**src/rtl/uc_fsm_pkg.sv**
```systemverilog
// Shared state encodings, opcode[5:2] constants and the decoded-control record
// used by the two-cycle sequential control unit.
package uc_fsm_pkg;

  typedef enum logic [1:0] {
    IDLE  = 2'd0,
    FETCH = 2'd1,
    EXEC  = 2'd2,
    HALT  = 2'd3
  } state_t;

  localparam logic [3:0] OP_LI   = 4'b0000;
  localparam logic [3:0] OP_NOP  = 4'b0001;
  localparam logic [3:0] OP_HALT = 4'b0011;
  localparam logic [3:0] OP_J    = 4'b0100;
  localparam logic [3:0] OP_JZ   = 4'b0101;
  localparam logic [3:0] OP_JNZ  = 4'b0110;

  // opcode[5] set selects the ALU class; opcode[4:2] is then the ALU operation
  localparam int ALU_BIT = 5;

  typedef struct packed {
    logic       s_inc;
    logic       s_inm;
    logic       we3;
    logic       wez;
    logic [2:0] op_alu;
    logic       halt;
    logic       undef;
  } ctrl_t;

  // Control values driven whenever the FSM is not executing
  localparam ctrl_t CTRL_IDLE = '{s_inc: 1'b1, s_inm: 1'b0, we3: 1'b0, wez: 1'b0,
                                  op_alu: 3'b000, halt: 1'b0, undef: 1'b0};

endpackage

```
**src/rtl/uc_fsm_instr_counter.sv**
```systemverilog
// Saturating up-counter with enable and asynchronous active-low clear.
// Holds at all-ones once reached; never wraps.
module instr_counter #(
  parameter int WIDTH = 16
) (
  input  logic             clk,
  input  logic             clr_n,
  input  logic             en,
  output logic [WIDTH-1:0] count
);

  localparam logic [WIDTH-1:0] ONE = WIDTH'(1);

  always_ff @(posedge clk or negedge clr_n) begin
    if (!clr_n) begin
      count <= '0;
    end else if (en && (count != '1)) begin
      count <= count + ONE;
    end
  end

endmodule

```
**src/rtl/uc_fsm.sv**
```systemverilog
// Two-cycle (FETCH, EXEC) control unit for the single-cycle datapath with
// run/halt/single-step control, a sticky illegal-opcode flag and a retired count.
module uc_fsm
  import uc_fsm_pkg::*;
#(
  parameter int CNT_W = 16
) (
  input  logic             clk,
  input  logic             reset,
  input  logic             start,
  input  logic             step,
  input  logic             z,
  input  logic [5:0]       opcode,
  output logic             s_inc,
  output logic             s_inm,
  output logic             we3,
  output logic             wez,
  output logic [2:0]       op_alu,
  output logic             pc_we,
  output logic             halted,
  output logic             illegal,
  output logic [CNT_W-1:0] instr_count
);

  state_t state;
  ctrl_t  dec;
  ctrl_t  ctrl;
  logic   exec;
  logic   unused_opnd;

  // opcode[1:0] belong to operand fields and never affect decode
  assign unused_opnd = &{1'b0, opcode[1:0]};

  always_comb begin
    dec = CTRL_IDLE;
    if (opcode[ALU_BIT]) begin
      dec.op_alu = opcode[4:2];
      dec.we3    = 1'b1;
      dec.wez    = 1'b1;
    end else begin
      case (opcode[5:2])
        OP_LI: begin
          dec.we3   = 1'b1;
          dec.s_inm = 1'b1;
        end
        OP_J:    dec.s_inc = 1'b0;
        OP_JZ:   dec.s_inc = ~z;
        OP_JNZ:  dec.s_inc = z;
        OP_NOP:  dec.s_inc = 1'b1;
        OP_HALT: dec.halt  = 1'b1;
        default: dec.undef = 1'b1;
      endcase
    end
  end

  // Gating on the async-reset state register drops the controls as soon as reset hits
  assign exec = (state == EXEC);
  assign ctrl = exec ? dec : CTRL_IDLE;

  assign s_inc  = ctrl.s_inc;
  assign s_inm  = ctrl.s_inm;
  assign we3    = ctrl.we3;
  assign wez    = ctrl.wez;
  assign op_alu = ctrl.op_alu;
  assign pc_we  = exec;

  always_ff @(posedge clk or negedge reset) begin
    if (!reset) begin
      state   <= IDLE;
      halted  <= 1'b0;
      illegal <= 1'b0;
    end else begin
      case (state)
        IDLE: begin
          if (start) state <= FETCH;
        end
        FETCH: begin
          state <= EXEC;
        end
        EXEC: begin
          if (dec.undef) illegal <= 1'b1;
          // HALT takes priority over single-step
          if (dec.halt) begin
            state  <= HALT;
            halted <= 1'b1;
          end else if (step) begin
            state <= IDLE;
          end else begin
            state <= FETCH;
          end
        end
        HALT: begin
          if (start) begin
            state  <= FETCH;
            halted <= 1'b0;
          end
        end
        default: state <= IDLE;
      endcase
    end
  end

  instr_counter #(
    .WIDTH(CNT_W)
  ) u_instr_counter (
    .clk  (clk),
    .clr_n(reset),
    .en   (exec),
    .count(instr_count)
  );

endmodule

```
**config.mk**
```make
export PLATFORM = asap7
export DESIGN_NAME = uc_fsm
export DESIGN_NICKNAME = d
export VERILOG_FILES = /design/src/rtl/uc_fsm_pkg.sv /design/src/rtl/uc_fsm_instr_counter.sv /design/src/rtl/uc_fsm.sv
export SDC_FILE = /design/constraint.sdc
export NUM_CORES = 1
export LEC_CHECK = 0
export BUFFER_PORTS_ARGS = -buffer_cell BUFx4_ASAP7_75t_R
export CAP_MARGIN = 20
export CORE_UTILIZATION = 52
export CORNER = TC
export DETAILED_ROUTE_END_ITERATION = 6
export PLACE_DENSITY_LB_ADDON = 0.12
export SKIP_LAST_GASP = 1
export SLEW_MARGIN = 30
export SYNTH_ARGS = -nofsm -noshare
export SYNTH_HDL_FRONTEND = slang
export SYNTH_SLANG_ARGS = --single-unit
```
**constraint.sdc**
```tcl
# times in ps, capacitances in fF
create_clock -name clk -period 320 [get_ports clk]
set_input_delay 48 -clock clk [delete_from_list [all_inputs] [get_ports clk]]
set_output_delay 48 -clock clk [all_outputs]
set_load 1 [all_outputs]
```
-- Yosys cells after proc, flatten, opt, wreduce, memory -nomap -nowiden
Cells that the tools add are included.
- bits in registers: 20
- output and inout port bits: 26
- input port bits: 11
- word-level logic and storage cells: 42
- bitwise operators: 1
- eq/ne operators: 12
- $add $sub $neg: 1
- mux-type cells: 16
- reductions and logical operators: 8
- operator list (cell ; number):
    adder 16 x 1 -> 16 bit (second input constant) ; 1
    inequality test 16 bit (second input constant) ; 1
    == test 4 x 3 -> 1 bit (second input constant) ; 3
    two-way mux 2 bit ; 5
    two-way mux 9 bit ; 1
    two-way mux 1 bit ; 6
    case mux 2 bit (3 select lines) ; 1
    OR reduction 6 bit ; 1
    == test 2 bit (second input constant) ; 2
    == test 4 x 1 -> 1 bit (second input constant) ; 1
    == test 4 x 2 -> 1 bit (second input constant) ; 1
    logical NOT 4 bit ; 1
    two-way mux 4 bit ; 1
    inequality test 2 bit (second input constant) ; 2
    case mux 1 bit (3 select lines) ; 1
    AND reduction 3 bit ; 1
    == test 2 x 1 -> 1 bit (second input constant) ; 1
    logical NOT 2 bit ; 1
    inequality test 2 x 1 -> 1 bit (second input constant) ; 1
    case mux 1 bit (2 select lines) ; 1
    AND reduction 2 bit ; 1
    nonzero test 2 bit ; 1
    OR reduction 2 bit ; 1
    logical AND 1 bit ; 1
    inverter 1 bit ; 1

-- Logic depth before layout (Yosys ltp)
Gate-level depths: netlist of the first run.
- depth after elaboration: 6
- gate-level depth with buffers: 6

-- Cells and area by module
From an unflattened synthesis of the first run, not the netlist that was laid out.
- cells, all modules: 116
- area, all modules: 16.461 sq um
- modules (own cells, without submodules) (module ; cells each ; seq. area each (sq um) ; times used ; area each (sq um)):
    instr_counter ; 79 ; 6.065 ; 1 ; 12.101
    uc_fsm ; 37 ; 1.516 ; 1 ; 4.359

-- Least setup slack after synthesis of the first run
OpenSTA, ideal clock, no wires.
- path type: reg-to-reg
- from: reg u_instr_counter.count[3]
- to: reg u_instr_counter.count[11]
- data arrival time: 263.6 ps
- path buffers: 1
- library setup time: 25.0 ps
- clock period less this slack: 288.6 ps
- cell stages (with the launch flop): 6
- path slack: 31.4 ps
- cells stage by stage: DFFASRHQNx1 > OR5x1 > OR4x1 > BUFx3 > OR5x1 > XNOR2x1
- cells in the longest elaborated chain, start to end: 2
- elaborated cells between the ends (all ways): 3
- those cells by class: add/sub: 1; eq/ne: 1; reduce/logical: 1
- RTL lines (element ; line ; RTL):
    from (decl) ; uc_fsm_instr_counter.sv:9 ; output logic [WIDTH-1:0] count
    from (signal assigned) ; uc_fsm_instr_counter.sv:18 ; count <= count + ONE;
    branches (longest 2 deep; another with adder 16 x 1 -> 16 bit) ; - ;
Parallel ways; which one is timed is not known.
A chain may end at the register's enable or synchronous reset.

-- Worst setup path in the final report of the first run
- from: reg state[1]
- to: out we3
- cells in the longest elaborated chain, start to end: 2
- RTL lines (element ; line ; RTL):
    from (decl) ; uc_fsm.sv:25 ; state_t state;
    from (signal assigned) ; uc_fsm.sv:69 ; state <= IDLE;
    from (signal assigned) ; uc_fsm.sv:75 ; if (start) state <= FETCH;
    from (signal assigned) ; uc_fsm.sv:78 ; state <= EXEC;
    == test 2 bit ; uc_fsm.sv:57 ; assign exec = (state == EXEC);
    two-way mux 9 bit ; uc_fsm.sv:58 ; assign ctrl = exec ? dec : CTRL_IDLE;
    to (decl) ; uc_fsm.sv:16 ; output logic we3,
Every way passes these cells.

==> impl_results.md, run 1 <==
* Status: complete, no violations
* Worst-case clock skew at 4.45 ps
* Die Span Y at 7.62 um
* Area delta synth->final at 38.4%
* Main combinational cell family by area after synthesis: simple AND/OR/NAND/NOR gates
* Initial Utilization at 0.546
* Area of the core at 30.0 um2
* Row count at 20
* Root Driver: BUFx2
* Die footprint at 58.0 um2
* CTS sink cnt at 20
* Most common cell after layout, fill and taps aside: BUFx4
* Most common flop cell mapped by yosys: DFFASRHQNx1
* Critical path type: flop to output pin
* CP Data Arrival Time at 262 ps
* Final #Nets at 193
* Clk buf depth at 2
* Final non-filler cell area at 22.7 um2
* Post-DP HPWL at 258 um
* Mapped Cells at 118
* R2R depth at 4
* Crit share post-route at 0.968
* Min-delay worst type: primary input to async pin
* CP required at 272 ps
* Power per cell area at 11400 mW/mm2
* RSZ-0062 raised after global routing: no
* Fillers at 162
* F_max at 3230 MHz
* Sum Neg Setup Slack at 0 ps
* Ant diodes at 0
* Clock buffer count from CTS at 3
* P_int at 163 uW
* Reg2reg setup slack at 26 ps
* DRC viols at 0
* Register bit total from synthesis at 20
* Sw Ratio at 0.370
* CTS tree: done
* Final WL at 307 um
* Final Hold Slack at 15.5 ps
* Worst-path clk slew at 35 ps
* Reg2reg start: u_instr_counter.count[0]$_DFFE_PN0P_
* Starting DRT DRC Count at 18
* Average size of a mapped cell at 0.139 um2
* Compound-gate portion of the synthesized area at 0.0738
* H-tree levels at 1
* Die span in x at 7.62 um
* RR Endpoint: u_instr_counter.count[13]$_DFFE_PN0P_
* Mapped cell area at 16.4 um2
* Number of global-route vias before repair at 1204
* Layout Utilization at 0.756
* Clock Latency Late Sink at 47 ps
* Drt first pass iters at 3
* Ys Warns at 1
* P_sw at 96.0 uW
* Largest net degree at the start of global routing at 21
* Clk pwr share at 0.133
* Grt ovf at 0
* Seq/Total Area, Yosys at 0.462
* Worst Setup End Kind: output pin
* Gate power share at 0.519
* Synthesized-area fraction occupied by adder cells at 0
* RePlAce Congestion at 0.506
* LEAKAGE at 18.6 nW
* Async set-reset flop share out of synthesis at 1.00
* Most frequent cells in the layout: 34 x BUFx4, 25 x INVx1, 20 x DFFASRHQNx1, 20 x TIEHIx1, 9 x XNOR2x2
* Max cap viols at 0
* Port bufs at 34
* Final setup vio count at 0
* First-pass GRT wire length at 508 um
* Max IR drop VDD at 5170 uV
* Simple-gate area share of the yosys netlist at 0.274
* Flop pwr share at 0.348
* Synth unique cells at 25
* CP max FO at 3
* DRT antenna net count at 0
* Post-place instance area at 22.1 um2
* Total number of vias at 1250
* Share of cells above drive strength 1 at 0.381
* Crit path launch type: flop
* Avg WL per Cell at 1.39 um
* DR vias/cell at 5.66
* Final hold violations at 0
* GRT Total Usage at 0.0664
* Worst slew margin at 0.816
* Final Max Tran Viols at 0
* Min cycle time layout at 310 ps
* Worst-Margin Slew at 58.9 ps
* Xor/xnor cell area share of the yosys netlist at 0.108
* I/O pin cnt at 37
[logic make-up (layout without fill, tap and decap cells)]
logic type      Yosys count  count (layout)
compound gates           11              11
xor+xnor                 11              11
buf+inv                  28              72
flops                    20              20
other cells               1              20
simple gates             47              47
[critical path, cell delays in order, from the launching register on]
cell	delay [ps]
DFFASRHQNx1	68
BUFx3	25
OR3x1	35
OR4x1	46
NAND2x1	16
BUFx4	25
[power groups by stage]
stage	Clock, mW	Sequential (mW)	Combinational [mW]
2_1_floorplan	0	0.0978	0.0693
3_3_place_gp	0	0.0937	0.120
3_5_place_dp	0	0.0947	0.123
4_1_cts	0.0345	0.0900	0.135
5_1_grt	0.0374	0.0910	0.140
6_report	0.0345	0.0903	0.135
[routing by layer]
| layer | GRT usage | vias to the layer above | routed length (um) |
|---|---|---|---|
| M1 | - | 489 | - |
| M2 | 0.132 | 676 | 102 |
| M3 | 0.142 | 61 | 165 |
| M4 | 0.0226 | 24 | 23 |
| M5 | 0.0281 | 0 | 15 |
| M6 | 0 | 0 | 0 |
| M7 | 0 | - | 0 |
[final cells by class]
| cell class | count | area, um2 | share of cell area |
|---|---|---|---|
| well taps | 40 | 1.17 | 0.0514 |
| tie cells | 20 | 0.875 | 0.0385 |
| clock buffers | 3 | 0.219 | 0.00963 |
| clock inverters | 1 | 0.0729 | 0.00321 |
| inverters | 26 | 1.15 | 0.0507 |
| flip-flops and latches | 20 | 7.58 | 0.334 |
| repair buffers | 42 | 4.16 | 0.183 |
| multi-input cells | 69 | 7.48 | 0.329 |
[through the flow]
step                setup WS (ps)  std cells  power, mW
floorplan                    31.4        137      0.167
global placement             34.8        213      0.214
detailed placement           31.4        213      0.218
CTS                          6.78        220      0.259
global route                 2.05        221      0.268
finish                       10.4        221      0.259
[synthesized netlist by cell type (3+ instances only)]
library cell,n,share of area
OA21x2,3,0.019
OR2x2,4,0.021
OR3x1,6,0.032
AND3x1,3,0.016
NOR2x1,7,0.037
AND2x2,4,0.021
DFFASRHQNx1,20,0.46
OR4x1,7,0.044
OR5x1,4,0.028
XNOR2x2,9,0.088
AOI21x1,3,0.021
INVx1,26,0.069
NAND2x1,7,0.037
[worst max-delay path by stage]
stage	from	endpoint	slack [ps]	cells after the start
finish	state[1]$_DFFE_PN0P_	we3	10	5
global route	state[1]$_DFFE_PN0P_	op_alu[2]	2	6
CTS	state[0]$_DFFE_PN0P_	we3	7	5
detailed placement	u_instr_counter.count[0]$_DFFE_PN0P_	u_instr_counter.count[11]$_DFFE_PN0P_	31	4
global placement	u_instr_counter.count[0]$_DFFE_PN0P_	u_instr_counter.count[11]$_DFFE_PN0P_	35	4
floorplan	u_instr_counter.count[3]$_DFFE_PN0P_	u_instr_counter.count[11]$_DFFE_PN0P_	31	5
[sequential cells by signal, summed over array words and instances, names as in the netlist]
name and cells:
halted 1, illegal 1, state 2, u_instr_counter.count 16
[timing repair]
item                                   in CTS  in global routing
endpoints found under the hold margin       0                 13
hold buffers                                0                  1
setup endpoints to repair                   4                  1
resized for setup                           0                  1
setup buffers                               3                  0
Note: power is estimated with default switching activity, not from simulation.
==> inputs of run 2 (changes only) <==
--- a/config.mk
+++ b/config.mk
@@ -11,8 +11,11 @@
 export CORNER = TC
 export DETAILED_ROUTE_END_ITERATION = 6
 export PLACE_DENSITY_LB_ADDON = 0.12
+export SETUP_SLACK_MARGIN = 10.0
 export SKIP_LAST_GASP = 1
 export SLEW_MARGIN = 30
 export SYNTH_ARGS = -nofsm -noshare
 export SYNTH_HDL_FRONTEND = slang
+export SYNTH_HIERARCHICAL = 1
+export SYNTH_MINIMUM_KEEP_SIZE = 0
 export SYNTH_SLANG_ARGS = --single-unit
==> impl_results.md, run 2 <==
* Status: complete, no violations
* Crit path to: u_instr_counter/count[5]$_DFFE_PN0P_
* Area of the multi-input gates at 7.46 um2
* Ant diodes at 0
* H-tree levels at 1
* Top-count cell post-synth: INVx1
* Root Driver: BUFx2
* Worst Setup End Kind: flop
* RR Endpoint: u_instr_counter/count[5]$_DFFE_PN0P_
* Post-synth top cells: 25 x INVx1, 20 x DFFASRHQNx1, 12 x OR3x1
* Levels on crit path at 6
* Final WL at 289 um
* Synth unique cells at 21
* Final hold violations at 0
* Setup Fix Bufs, Post-CTS at 0
* CP Data Arrival Time at 334 ps
* Register bit total from synthesis at 20
* Critical path type: flop to flop
* Most common cell after layout, fill and taps aside: BUFx4
* R2R depth at 6
* Peak per-stage delay on the critical path at 74 ps
* Average size of a mapped cell at 0.142 um2
* Grt ovf at 0
* Largest reg by FF count: u_instr_counter/count
* Share of cells above drive strength 1 at 0.324
* Worst-Margin Slew at 67.2 ps
* Delay-heaviest family, CP: simple AND/OR/NAND/NOR gates
* Total number of vias at 1250
* Hold_buf cts at 1
* Max cap viols at 0
* Post-CTS resize count at 0
* Reg2reg start: state[1]$_DFFE_PN0P_
* Crit share post-route at 0.939
* Final Max Tran Viols at 0
* Worst-path clk slew at 38 ps
* First-pass GRT wire length at 493 um
* Port bufs at 34
* Top-area cell type share of the netlist area at 0.461
* Min cycle time layout at 300 ps
* RSZ-0062 raised after global routing: no
* Final #Nets at 185
* Pwr Total at 245 uW
* Fillers at 166
* Final setup margin at 19.6 ps
* Crit path launch type: flop
* Async set-reset flop share out of synthesis at 1.00
* Max IR drop VDD at 6010 uV
* GRT Total Usage at 0.0636
* Worst-case clock skew at 5.32 ps
* CP max-delay cell: DFFASRHQNx1
* Mapped cell area at 16.5 um2
* Worst Path Buf+Inv at 2
* I/O pin cnt at 37
* Row count at 20
* Most common flop cell mapped by yosys: DFFASRHQNx1
* Clock buffer count from CTS at 3
* Area delta synth->final at 34.8%
* Mapped Cells at 116
* Die span in x at 7.63 um
* Initial Utilization at 0.548
* Seq/Total Area, Yosys at 0.461
* Largest net degree at the start of global routing at 21
* Number of global-route vias before repair at 1189
* Die footprint at 58.2 um2
* Cell Chain, Critical Path: INVx1 -> AND2x2 -> INVx1 -> OR4x1 -> OR4x1 -> XNOR2x2
* Die Span Y at 7.63 um
* Post-synth top area cell: DFFASRHQNx1
* Largest regs: u_instr_counter/count x16, state x2
* Synth top area cells: DFFASRHQNx1 46%, INVx1 6.6%, OR3x1 6.4%
* F_max at 3330 MHz
* RePlAce Congestion at 0.495
* Clock Latency Late Sink at 48 ps
* Most frequent cells in the layout: 34 x BUFx4, 25 x INVx1, 20 x DFFASRHQNx1, 20 x TIEHIx1, 12 x OR3x1
* Drt first pass iters at 2
* DRT antenna net count at 0
* CP max FO at 5
* Worst slew margin at 0.790
* Area of the core at 30.0 um2
* Sum Neg Setup Slack at 0 ps
* DRC viols at 0
* DR vias/cell at 5.87
* Max reg flops at 16
* Post-DP HPWL at 240 um
* Pre-CTS WS at 27.2 ps
* Final setup vio count at 0
* LEAKAGE at 17.5 nW
* Layout Utilization at 0.739
* Min-delay worst type: primary input to async pin
* Reg2reg setup slack at 20 ps
* CTS tree: done
* Register area at 7.58 um2
* Starting DRT DRC Count at 60
* Crit path from: state[1]$_DFFE_PN0P_
* Avg WL per Cell at 1.36 um
* CTS sink cnt at 20
* Power per cell area at 11100 mW/mm2
* Clk buf depth at 2
* Ys Warns at 33
* CP required at 353 ps
[run 2: cell count changes after synthesis, moves of 2 or more]
cell     delta
XNOR2x2     -4
OA21x2      +2
AND5x1      -2
OR3x1       +6
NAND2x1     -5
OR4x1       +2
XNOR2x1     +3
NOR2x1      -3
NOR3x1      +2
OR2x2       -4
AOI21x1     +2
OAI21x1     +2
AND4x1      -2
[run 2: logic make-up (layout without fill, tap and decap cells)]
family                    Yosys count  count (layout)  synth area share
AOI/OAI and AO/OA                  16              16             0.107
xor gates and xnor gates           10              10             0.102
buffers and inverters              27              66            0.0806
DFF                                20              20             0.461
other                               2              20           0.00531
and+or+nand+nor                    41              41             0.244
[run 2: through the flow]
stage	area (um2)	std cells	hold slack, ps
floorplan	17.2	134	26.8
global placement	21.8	208	56.1
finish	22.2	213	15.1
global route	22.2	213	12.6
detailed placement	21.8	208	56.0
CTS	22.2	213	14.7
[run 2: area by class of cell]
class                   count  share of cell area
clock buffers               3             0.00986
repair buffers             37               0.168
tie cells                  20              0.0394
inverters                  25              0.0493
well taps                  40              0.0526
multi-input cells          67               0.336
flip-flops and latches     20               0.342
clock inverters             1             0.00329
[run 2: report_power, final]
part	internal, mW	switching [mW]	total [mW]
sequential	0.0785	0.0142	0.0926
combinational	0.0654	0.0523	0.118
clock	0.0111	0.0238	0.0349
[run 2: worst min path at each step]
stage	startpoint	endpoint	depth (start not counted)
6_report	reset	u_instr_counter/count[5]$_DFFE_PN0P_	2
5_1_grt	reset	u_instr_counter/count[5]$_DFFE_PN0P_	2
4_1_cts	reset	u_instr_counter/count[5]$_DFFE_PN0P_	2
3_5_place_dp	illegal$_DFFE_PN0P_	illegal$_DFFE_PN0P_	1
3_3_place_gp	illegal$_DFFE_PN0P_	illegal$_DFFE_PN0P_	1
2_1_floorplan	reset	halted$_DFFE_PN0P_	0
[run 2: routing by layer]
metal	up-vias	wire length, um	track usage
M7	-	0	0
M6	0	0	0
M5	0	17	0.0267
M4	27	28	0.0240
M3	84	148	0.125
M2	670	95	0.138
M1	469	-	-
